## src/rtl/leb128_decoder_if.sv

```systemverilog
// leb128_decoder_if: handshake and result bundle between the instruction byte
// stream, the LEB128 decoder and the execute stage.
//   master : drives start/mode bits, the input byte stream and out_ready
//   slave  : the decoder; returns in_ready, the decoded result and busy
interface leb128_decoder_if #(
  parameter int DW = 64,
  parameter int LW = 4
);
  logic          start;
  logic          is_signed;
  logic          is_32;
  logic          in_valid;
  logic [7:0]    in_data;
  logic          in_ready;
  logic          out_valid;
  logic          out_ready;
  logic [DW-1:0] out_data;
  logic [LW-1:0] out_len;
  logic          out_error;
  logic          busy;

  modport master (
    output start, is_signed, is_32, in_valid, in_data, out_ready,
    input  in_ready, out_valid, out_data, out_len, out_error, busy
  );

  modport slave (
    input  start, is_signed, is_32, in_valid, in_data, out_ready,
    output in_ready, out_valid, out_data, out_len, out_error, busy
  );
endinterface

```

## src/rtl/leb128_decoder.sv

```systemverilog
// leb128_decoder: sequential LEB128 immediate decoder, one byte per cycle.
// Decodes signed/unsigned values at 32- or 64-bit width into a 64-bit result
// plus its encoded length, and flags over-long or non-canonical encodings.
// Ports:
//   clk   : clock, rising edge
//   reset : asynchronous, active-high
//   bus   : leb128_decoder_if.slave (start/mode, byte stream in, result out)
//
// state    | meaning
// ---------+------------------------------------------------------------
// S_IDLE   | waiting for start; mode bits latched on start
// S_DECODE | accepting bytes (in_ready=1) until a final byte or length limit
// S_DONE   | result held on out_valid until out_ready
module leb128_decoder #(
  parameter int DW = 64,
  parameter int LW = 4
) (
  input logic              clk,
  input logic              reset,
  leb128_decoder_if.slave  bus
);

  typedef enum logic [1:0] {S_IDLE, S_DECODE, S_DONE} state_t;

  localparam logic [DW-1:0] ONE     = {{(DW-1){1'b0}}, 1'b1};
  localparam logic [LW-1:0] MAX_32  = LW'(5);
  localparam logic [LW-1:0] MAX_64  = LW'(10);

  state_t        state_q, state_d;
  logic [DW-1:0] acc_q, acc_d;
  logic [6:0]    shift_q, shift_d;
  logic [LW-1:0] count_q, count_d;
  logic          signed_q, signed_d;
  logic          is32_q, is32_d;
  logic          out_valid_q, out_valid_d;
  logic [DW-1:0] out_data_q, out_data_d;
  logic [LW-1:0] out_len_q, out_len_d;
  logic          out_error_q, out_error_d;
  logic          busy_q, busy_d;

  logic          accept;
  logic          cont;
  logic          last_slot;
  logic          finish;
  logic          canon_bad;
  logic          dec_err;
  logic [LW-1:0] count_inc;
  logic [6:0]    sh7;
  logic [DW-1:0] acc_add;
  logic [DW-1:0] low_mask;
  logic [DW-1:0] n_mask;
  logic [DW-1:0] value_n;
  logic [DW-1:0] value_ext;

  assign accept    = (state_q == S_DECODE) && bus.in_valid;
  assign cont      = bus.in_data[7];
  assign count_inc = count_q + 1'b1;
  assign last_slot = (count_inc == (is32_q ? MAX_32 : MAX_64));
  // A byte ends the decode either by clearing continuation or by hitting the limit.
  assign finish    = !cont || last_slot;
  assign sh7       = shift_q + 7'd7;
  assign acc_add   = acc_q | ({{(DW-7){1'b0}}, bus.in_data[6:0]} << shift_q);

  // Sign fill covers [N-1 : shift+7]; nothing to fill once shift+7 reaches N.
  assign low_mask  = (sh7 >= 7'd64) ? '1 : ((ONE << sh7) - ONE);
  assign n_mask    = is32_q ? {{(DW-32){1'b0}}, {32{1'b1}}} : '1;
  assign value_n   = acc_add | ((signed_q && bus.in_data[6]) ? (~low_mask & n_mask) : '0);
  assign value_ext = is32_q ? {{(DW-32){signed_q & value_n[31]}}, value_n[31:0]} : value_n;

  // Only the byte in the last slot can carry bits beyond the target width.
  always_comb begin
    canon_bad = 1'b0;
    case ({is32_q, signed_q})
      2'b10:   canon_bad = |bus.in_data[6:4];
      2'b11:   canon_bad = !((bus.in_data[6:3] == 4'h0) || (bus.in_data[6:3] == 4'hF));
      2'b00:   canon_bad = |bus.in_data[6:1];
      default: canon_bad = !((bus.in_data[6:0] == 7'h00) || (bus.in_data[6:0] == 7'h7F));
    endcase
  end

  assign dec_err = last_slot && (cont || canon_bad);

  always_ff @(posedge clk or posedge reset) begin
    if (reset) state_q <= S_IDLE;
    else       state_q <= state_d;
  end

  always_comb begin
    state_d = state_q;
    case (state_q)
      S_IDLE:   if (bus.start)          state_d = S_DECODE;
      S_DECODE: if (accept && finish)   state_d = S_DONE;
      S_DONE:   if (bus.out_ready)      state_d = S_IDLE;
      default:                          state_d = S_IDLE;
    endcase
  end

  always_comb begin
    acc_d       = acc_q;
    shift_d     = shift_q;
    count_d     = count_q;
    signed_d    = signed_q;
    is32_d      = is32_q;
    out_valid_d = out_valid_q;
    out_data_d  = out_data_q;
    out_len_d   = out_len_q;
    out_error_d = out_error_q;
    busy_d      = (state_d != S_IDLE);
    case (state_q)
      S_IDLE: begin
        if (bus.start) begin
          acc_d    = '0;
          shift_d  = '0;
          count_d  = '0;
          signed_d = bus.is_signed;
          is32_d   = bus.is_32;
        end
      end
      S_DECODE: begin
        if (accept) begin
          acc_d   = acc_add;
          shift_d = sh7;
          count_d = count_inc;
          if (finish) begin
            out_valid_d = 1'b1;
            out_len_d   = count_inc;
            out_error_d = dec_err;
            out_data_d  = dec_err ? '0 : value_ext;
          end
        end
      end
      S_DONE: begin
        if (bus.out_ready) begin
          out_valid_d = 1'b0;
          out_error_d = 1'b0;
        end
      end
      default: ;
    endcase
  end

  always_ff @(posedge clk or posedge reset) begin
    if (reset) begin
      acc_q       <= '0;
      shift_q     <= '0;
      count_q     <= '0;
      signed_q    <= 1'b0;
      is32_q      <= 1'b0;
      out_valid_q <= 1'b0;
      out_data_q  <= '0;
      out_len_q   <= '0;
      out_error_q <= 1'b0;
      busy_q      <= 1'b0;
    end else begin
      acc_q       <= acc_d;
      shift_q     <= shift_d;
      count_q     <= count_d;
      signed_q    <= signed_d;
      is32_q      <= is32_d;
      out_valid_q <= out_valid_d;
      out_data_q  <= out_data_d;
      out_len_q   <= out_len_d;
      out_error_q <= out_error_d;
      busy_q      <= busy_d;
    end
  end

  assign bus.in_ready  = (state_q == S_DECODE);
  assign bus.out_valid = out_valid_q;
  assign bus.out_data  = out_data_q;
  assign bus.out_len   = out_len_q;
  assign bus.out_error = out_error_q;
  assign bus.busy      = busy_q;

endmodule

```

## src/flat_wrapper.sv

```systemverilog
// flat-port wrapper written by rule: the top's interface ports become plain ports
module leb128_decoder_flat 
#(
  parameter int DW = 64,
  parameter int LW = 4
)
  (clk, reset, bus_start, bus_is_signed, bus_is_32, bus_in_valid, bus_in_data, bus_out_ready, bus_in_ready, bus_out_valid, bus_out_data, bus_out_len, bus_out_error, bus_busy);
  leb128_decoder_if #(.DW(DW), .LW(LW)) bus_i ();
  input logic clk;
  input logic reset;
  input wire logic [$bits(bus_i.start)-1:0] bus_start;
  input wire logic [$bits(bus_i.is_signed)-1:0] bus_is_signed;
  input wire logic [$bits(bus_i.is_32)-1:0] bus_is_32;
  input wire logic [$bits(bus_i.in_valid)-1:0] bus_in_valid;
  input wire logic [$bits(bus_i.in_data)-1:0] bus_in_data;
  input wire logic [$bits(bus_i.out_ready)-1:0] bus_out_ready;
  output wire logic [$bits(bus_i.in_ready)-1:0] bus_in_ready;
  output wire logic [$bits(bus_i.out_valid)-1:0] bus_out_valid;
  output wire logic [$bits(bus_i.out_data)-1:0] bus_out_data;
  output wire logic [$bits(bus_i.out_len)-1:0] bus_out_len;
  output wire logic [$bits(bus_i.out_error)-1:0] bus_out_error;
  output wire logic [$bits(bus_i.busy)-1:0] bus_busy;
  assign bus_i.start = bus_start;
  assign bus_i.is_signed = bus_is_signed;
  assign bus_i.is_32 = bus_is_32;
  assign bus_i.in_valid = bus_in_valid;
  assign bus_i.in_data = bus_in_data;
  assign bus_i.out_ready = bus_out_ready;
  assign bus_in_ready = bus_i.in_ready;
  assign bus_out_valid = bus_i.out_valid;
  assign bus_out_data = bus_i.out_data;
  assign bus_out_len = bus_i.out_len;
  assign bus_out_error = bus_i.out_error;
  assign bus_busy = bus_i.busy;
  leb128_decoder #(.DW(DW), .LW(LW)) u_core (.clk(clk), .reset(reset), .bus(bus_i));
endmodule
```

## config.mk

```make
export PLATFORM = asap7
export DESIGN_NAME = leb128_decoder_flat
export DESIGN_NICKNAME = d
export VERILOG_FILES = /design/src/rtl/leb128_decoder_if.sv /design/src/rtl/leb128_decoder.sv /design/src/flat_wrapper.sv
export SDC_FILE = /design/constraint.sdc
export NUM_CORES = 1
export LEC_CHECK = 0
export BUFFER_PORTS_ARGS = -buffer_cell BUFx2_ASAP7_75t_R
export CORE_MARGIN = 1.5
export CORE_UTILIZATION = 40
export CORNER = WC
export DETAILED_ROUTE_END_ITERATION = 16
export HOLD_SLACK_MARGIN = 12.0
export PLACE_DENSITY = 0.66
export SLEW_MARGIN = 20
export SYNTH_ARGS = -nofsm -noshare
export SYNTH_HDL_FRONTEND = slang
export SYNTH_SLANG_ARGS = --single-unit
```

## constraint.sdc

```tcl
# times in ps, capacitances in fF
create_clock -name clk -period 900 [get_ports clk]
set_clock_uncertainty 20 [all_clocks]
set_input_delay 0 -clock clk [delete_from_list [all_inputs] [get_ports clk]]
set_output_delay 0 -clock clk [all_outputs]
set_load 5 [all_outputs]
```

==> flow_summary.json, run 1 <==
{
  "outcome": "completed",
  "drive_above_1_share": 0.305,
  "grt_setup_unrepaired": "no",
  "place_inst": 1332,
  "leakagePower_nw": 1680,
  "synth-seq-area-share": 0.403,
  "synth-xor-area-share": 0.00114,
  "crit_path_frequent_cell": "AO21x1",
  "synth_adder_area_share": 0,
  "synth_compound_area_frac": 0.314,
  "synth_area_leaders": "DFFASRHQNx1 40%, OA21x2 5.7%, AO21x1 4.9%",
  "wl_m3_mm": 2.02,
  "grt_pass1_vias": 9900,
  "clock_path_buffers": 2,
  "tightest_slew_ps": 258,
  "cts_root_buffer": "BUFx4",
  "io_pins": 87,
  "cts_max_level": 4,
  "row_count": 69,
  "synth_cell_types": 46,
  "grt_util_m4": 0.0275,
  "overflow": 0,
  "cts_made_buffers": 17,
  "min_period_ps": 751,
  "vias_per_cell": 8.23,
  "cts_hold_buf": 50,
  "totalWireLength_mm": 4.09,
  "endpoint_kind": "register",
  "crit_path_max_fanout": 13,
  "total_power_w": 0.000878,
  "period_share": 0.834,
  "die_h_um": 21.8,
  "die_area_um2": 475,
  "ys_seq_elements": 150,
  "insertion_delay_ps": 128,
  "tns_ps": 0,
  "relSlewSlack": 0.194,
  "crit_type": "register to register",
  "synth_area_leader_cell": "DFFASRHQNx1",
  "synthToLayoutAreaGrowth_pct": 15.2,
  "yosys.area.top_type_share": 0.403,
  "grt_start_max_net_pins": 71,
  "drt-initial-drc-count": 361,
  "synthArstFlopShare": 1.00,
  "synthFlopType": "DFFASRHQNx1",
  "synth_top_cells_by_count": "150 x DFFASRHQNx1, 109 x INVx1, 79 x AO21x1, 79 x OA21x2, 68 x BUFx2",
  "syn_inst": 1020,
  "initial_core_util": 0.405,
  "maxCapViolCount": 0,
  "fin_cells": 1417,
  "grt.m2_usage": 0.236,
  "wl_m2_mm": 1.46,
  "required_ps": 995,
  "cts_tree": "done",
  "place.gp.congestion": 0.621,
  "worstPathArrival_ps": 846,
  "wl_per_cell_um": 2.88,
  "ant_nets": 0,
  "hold_class": "input pin to register",
  "core_um2": 349,
  "final_util": 0.466,
  "yosysWarnings": 1,
  "power-per-cell-area_nw_per_um2": 5400,
  "grt_first_pass_wirelength_mm": 6.01,
  "port_buffers": 86,
  "numClockSinks": 150,
  "grt_usage": 0.101,
  "syn_area_um2": 141,
  "timing.fmax_mhz": 1330,
  "finalNetCount": 1281,
  "dr_wl_m4_um": 487,
  "clk_pin_slew_ps": 26,
  "cp_cell_sequence": "BUFx2 -> NAND3x2 -> AO21x1 -> AO21x1 -> AND2x4 -> AO21x1 -> BUFx2 -> AOI21x1 -> AO22x2",
  "cp_slowest_cell": "DFFASRHQNx1",
  "synth_most_common_cell": "DFFASRHQNx1",
  "hpwl_mm": 2.94,
  "maxSlewViolCount": 0,
  "cpPeakStageDelay_ps": 146,
  "top_usage_layer": "M2",
  "final-hold-violation-count": 0,
  "avgSynthCellArea_um2": 0.138,
  "drc": 0,
  "synth_comb_area_leader": "compound AO/OA/AOI/OAI gates",
  "routed-via-count": 11700,
  "firstDrtPassIters": 4,
  "diodes": 0,
  "dieWidth_um": 21.8,
  "synth-simple-area-share": 0.196,
  "setup_viol": 0,
  "vdd_drop_max_mv": 1.63,
  "cts_setup_buffers": 0,
  "grt_util_m3": 0.206,
  "worstSetupStartpointType": "register"
}
==> layout make-up <==
| class | count | area [µm²] |
|---|---|---|
| clock buffers | 21 | 4.13 |
| flip-flops and latches | 150 | 56.9 |
| repair buffers | 166 | 12.9 |
| multi-input cells | 671 | 72.3 |
| well taps | 138 | 4.02 |
| clock inverters | 11 | 1.09 |
| tie cells | 150 | 6.56 |
| inverters | 110 | 4.87 |
| fillers | 1789 | 186 |
==> kinds of logic after synthesis <==
group                     count (synthesis)
AOI/OAI and AO/OA                       376
xor gates and xnor gates                  1
DFF                                     150
other                                     1
and+or+nand+nor                         294
buffers and inverters                   198
==> worst paths after layout <==
kind	start	endpoint	slack, ps	cells after the start
min in group asynchronous	reset	u_core.bus.out_error$_DFFE_PP0P_	32	8
min	bus_is_signed	u_core.signed_q$_DFFE_PP0P_	16	7
max	u_core.shift_q[0]$_DFFE_PP0P_	u_core.bus.out_data[58]$_DFFE_PP0P_	149	9
max reg2reg	u_core.shift_q[0]$_DFFE_PP0P_	u_core.bus.out_data[58]$_DFFE_PP0P_	149	9
min reg2reg	u_core.acc_q[15]$_DFFE_PP0P_	u_core.acc_q[15]$_DFFE_PP0P_	60	1
max in group asynchronous	reset	u_core.acc_q[13]$_DFFE_PP0P_	709	8
==> state kept, by name (all words and copies together), names as in the netlist <==
name                  count
u_core.acc_q             64
u_core.bus.out_data      64
u_core.shift_q            7
u_core.bus.out_len        4
u_core.count_q            4
u_core.state_q            2
u_core.bus.busy           1
u_core.bus.out_error      1
u_core.bus.out_valid      1
u_core.is32_q             1
u_core.signed_q           1
==> metal layers <==
layer	up-vias	part of all wire
M4	120	0.12
M5	0	0.028
M7	-	0
M3	989	0.50
M2	6575	0.36
M6	0	0
M1	3984	-
==> metrics by stage <==
step | hold slack [ps] | setup slack [ps] | area (µm²)
5_1_grt | 12.1 | 133 | 163
6_report | 16.0 | 149 | 163
3_3_place_gp | 22.1 | 183 | 153
3_5_place_dp | 22.4 | 173 | 153
2_1_floorplan | -7.12 | 163 | 148
4_1_cts | 12.6 | 165 | 162
==> where the power goes <==
part | switching (W) | internal, W
Combinational | 0.000327 | 0.000195
Clock | 0.0000658 | 0.0000802
Sequential | 0.0000262 | 0.000183
==> placed cells by master (no fill, tap or decap), types with 22 or more instances in the layout <==
cell         count
DFFASRHQNx1    150
INVx1          108
BUFx2          154
NOR2x1          50
OAI22x1         29
OAI21x1         46
AOI21x1         22
OA211x2         29
AND2x2          37
AND3x1          33
AO21x1          78
NAND2x1         45
OR3x1           51
TIEHIx1        150
OA21x2          79
==> worst max-delay path, delay by kind of cell, from the launching register on <==
| kind | cells | cell delay (ps) |
|---|---|---|
| AO/OA/AOI/OAI | 5 | 281 |
| buffers and inverters | 2 | 174 |
| flip-flops | 1 | 146 |
| AND/OR/NAND/NOR | 2 | 106 |
(Power assumes the default switching activity.)
==> run 2, diff against run 1 <==
==> constraint.sdc (replaced) <==
# times in ps, capacitances in fF
create_clock -name clk -period 750 [get_ports clk]
set_clock_uncertainty 20 [all_clocks]
set_input_delay 0 -clock clk [delete_from_list [all_inputs] [get_ports clk]]
set_output_delay 0 -clock clk [all_outputs]
set_load 5 [all_outputs]
==> flow_summary.json, run 2 (synthesized netlist as in run 1, its figures left out) <==
{
  "worstPathArrival_ps": 748,
  "grt_usage": 0.103,
  "power-per-cell-area_nw_per_um2": 6440,
  "cp-startpoint": "u_core.shift_q[2]$_DFFE_PP0P_",
  "firstDrtPassIters": 4,
  "layout_common_cells": "177 x BUFx2, 150 x DFFASRHQNx1, 150 x TIEHIx1, 108 x INVx1, 79 x OA21x2",
  "row_count": 69,
  "cts_made_buffers": 17,
  "overflow": 0,
  "die_h_um": 21.8,
  "drc": 0,
  "maxCapViolCount": 0,
  "required_ps": 823,
  "setup_viol": 0,
  "drt-initial-drc-count": 299,
  "io_pins": 87,
  "numClockSinks": 150,
  "cts_tree": "done",
  "relSlewSlack": 0.353,
  "totalWireLength_mm": 4.14,
  "port_buffers": 86,
  "outcome": "completed",
  "crit_type": "register to register",
  "final-hold-violation-count": 0,
  "mostFrequentLayoutCell": "BUFx2",
  "final_util": 0.472,
  "core_um2": 349,
  "dieWidth_um": 21.8,
  "min_period_ps": 675,
  "endpoint_kind": "register",
  "fillers": 1829,
  "leakagePower_nw": 1720,
  "r2r-end": "u_core.bus.out_data[54]$_DFFE_PP0P_",
  "die_area_um2": 475,
  "initial_core_util": 0.405,
  "vias_per_cell": 8.17,
  "cts_root_buffer": "BUFx4",
  "insertion_delay_ps": 127,
  "period_share": 0.900,
  "rr_startpoint": "u_core.shift_q[2]$_DFFE_PP0P_",
  "cts_max_level": 4,
  "grt_pass1_vias": 10100,
  "worstSetupStartpointType": "register",
  "hpwl_mm": 3.03,
  "r2r_slack_ps": 75,
  "tns_ps": 0,
  "cts_setup_buffers": 0,
  "place.gp.congestion": 0.631,
  "tightest_slew_ps": 207,
  "grt_first_pass_wirelength_mm": 6.13,
  "grt_setup_unrepaired": "no",
  "routed-via-count": 11800,
  "ff_latch_area_um2": 56.9,
  "drive_above_1_share": 0.316,
  "finalNetCount": 1302,
  "diodes": 0,
  "critPathCapture": "u_core.bus.out_data[54]$_DFFE_PP0P_",
  "clock_path_buffers": 2,
  "hold_start": "bus_in_data[7]",
  "synthToLayoutAreaGrowth_pct": 16.7,
  "timing.fmax_mhz": 1480,
  "clk_pin_slew_ps": 26,
  "ant_nets": 0,
  "vdd_drop_max_mv": 1.99,
  "multi_input_comb_area_um2": 72.3,
  "hold_class": "input pin to register",
  "wl_per_cell_um": 2.88,
  "crit_path_max_fanout": 23,
  "reg2reg_depth": 8,
  "maxSlewViolCount": 0,
  "grt_start_max_net_pins": 81
}
run 2: layout make-up:
class | instances | area share
inverters | 110 | 0.0295
tie cells | 150 | 0.0398
repair buffers | 187 | 0.0910
multi-input cells | 671 | 0.439
clock buffers | 24 | 0.0272
clock inverters | 8 | 0.00451
well taps | 138 | 0.0244
flip-flops and latches | 150 | 0.345
run 2: repair_timing:
action,CTS,global route
setup endpoints to repair,0,0
hold endpoints to repair,160,6
hold buffers,50,1
run 2: worst min-delay path by stage:
stage | slack, ps | end | cells after the start
2_1_floorplan | -7 | u_core.state_q[1]$_DFF_PP0_ | 2
3_3_place_gp | 21 | u_core.state_q[1]$_DFF_PP0_ | 3
3_5_place_dp | 22 | u_core.state_q[1]$_DFF_PP0_ | 3
4_1_cts | 13 | u_core.bus.out_len[0]$_DFFE_PP0P_ | 6
5_1_grt | 16 | u_core.bus.out_len[0]$_DFFE_PP0P_ | 6
6_report | 14 | u_core.bus.out_len[0]$_DFFE_PP0P_ | 6
run 2: power by group:
group          switching [W]  internal [W]  leakage [nW]
Sequential         0.0000314      0.000219           300
Combinational       0.000393      0.000239          1320
Clock              0.0000766      0.000100           103
Total               0.000501      0.000559          1720
run 2: routing by layer:
| metal | vias to the layer above | track usage | wire length, µm |
|---|---|---|---|
| M5 | 0 | 0.0187 | 78 |
| M2 | 6659 | 0.241 | 1450 |
| M7 | - | 0 | 0 |
| M6 | 0 | 0 | 0 |
| M1 | 4026 | - | - |
| M3 | 975 | 0.213 | 2110 |
| M4 | 94 | 0.0267 | 508 |
run 2: through the flow:
stage	hold slack [ps]	instances	total power, W	instance area, µm²	worst slack [ps]
3_3_place_gp	21.4	1351	0.000866	155	108
2_1_floorplan	-7.12	1169	0.000756	148	12.8
4_1_cts	12.5	1433	0.00105	163	94.1
6_report	14.4	1438	0.00106	165	74.9
5_1_grt	15.6	1438	0.00109	165	69.2
3_5_place_dp	21.5	1351	0.000869	155	98.7
run 2: worst max-delay path, cell delays in order, from the launching register on:
cell and delay [ps]:
DFFASRHQNx1 105, BUFx3 79, INVx1 85, OR4x1 79, OR3x1 75, NAND3x1 59, OA31x2 63, OR2x2 31
AO221x1 35
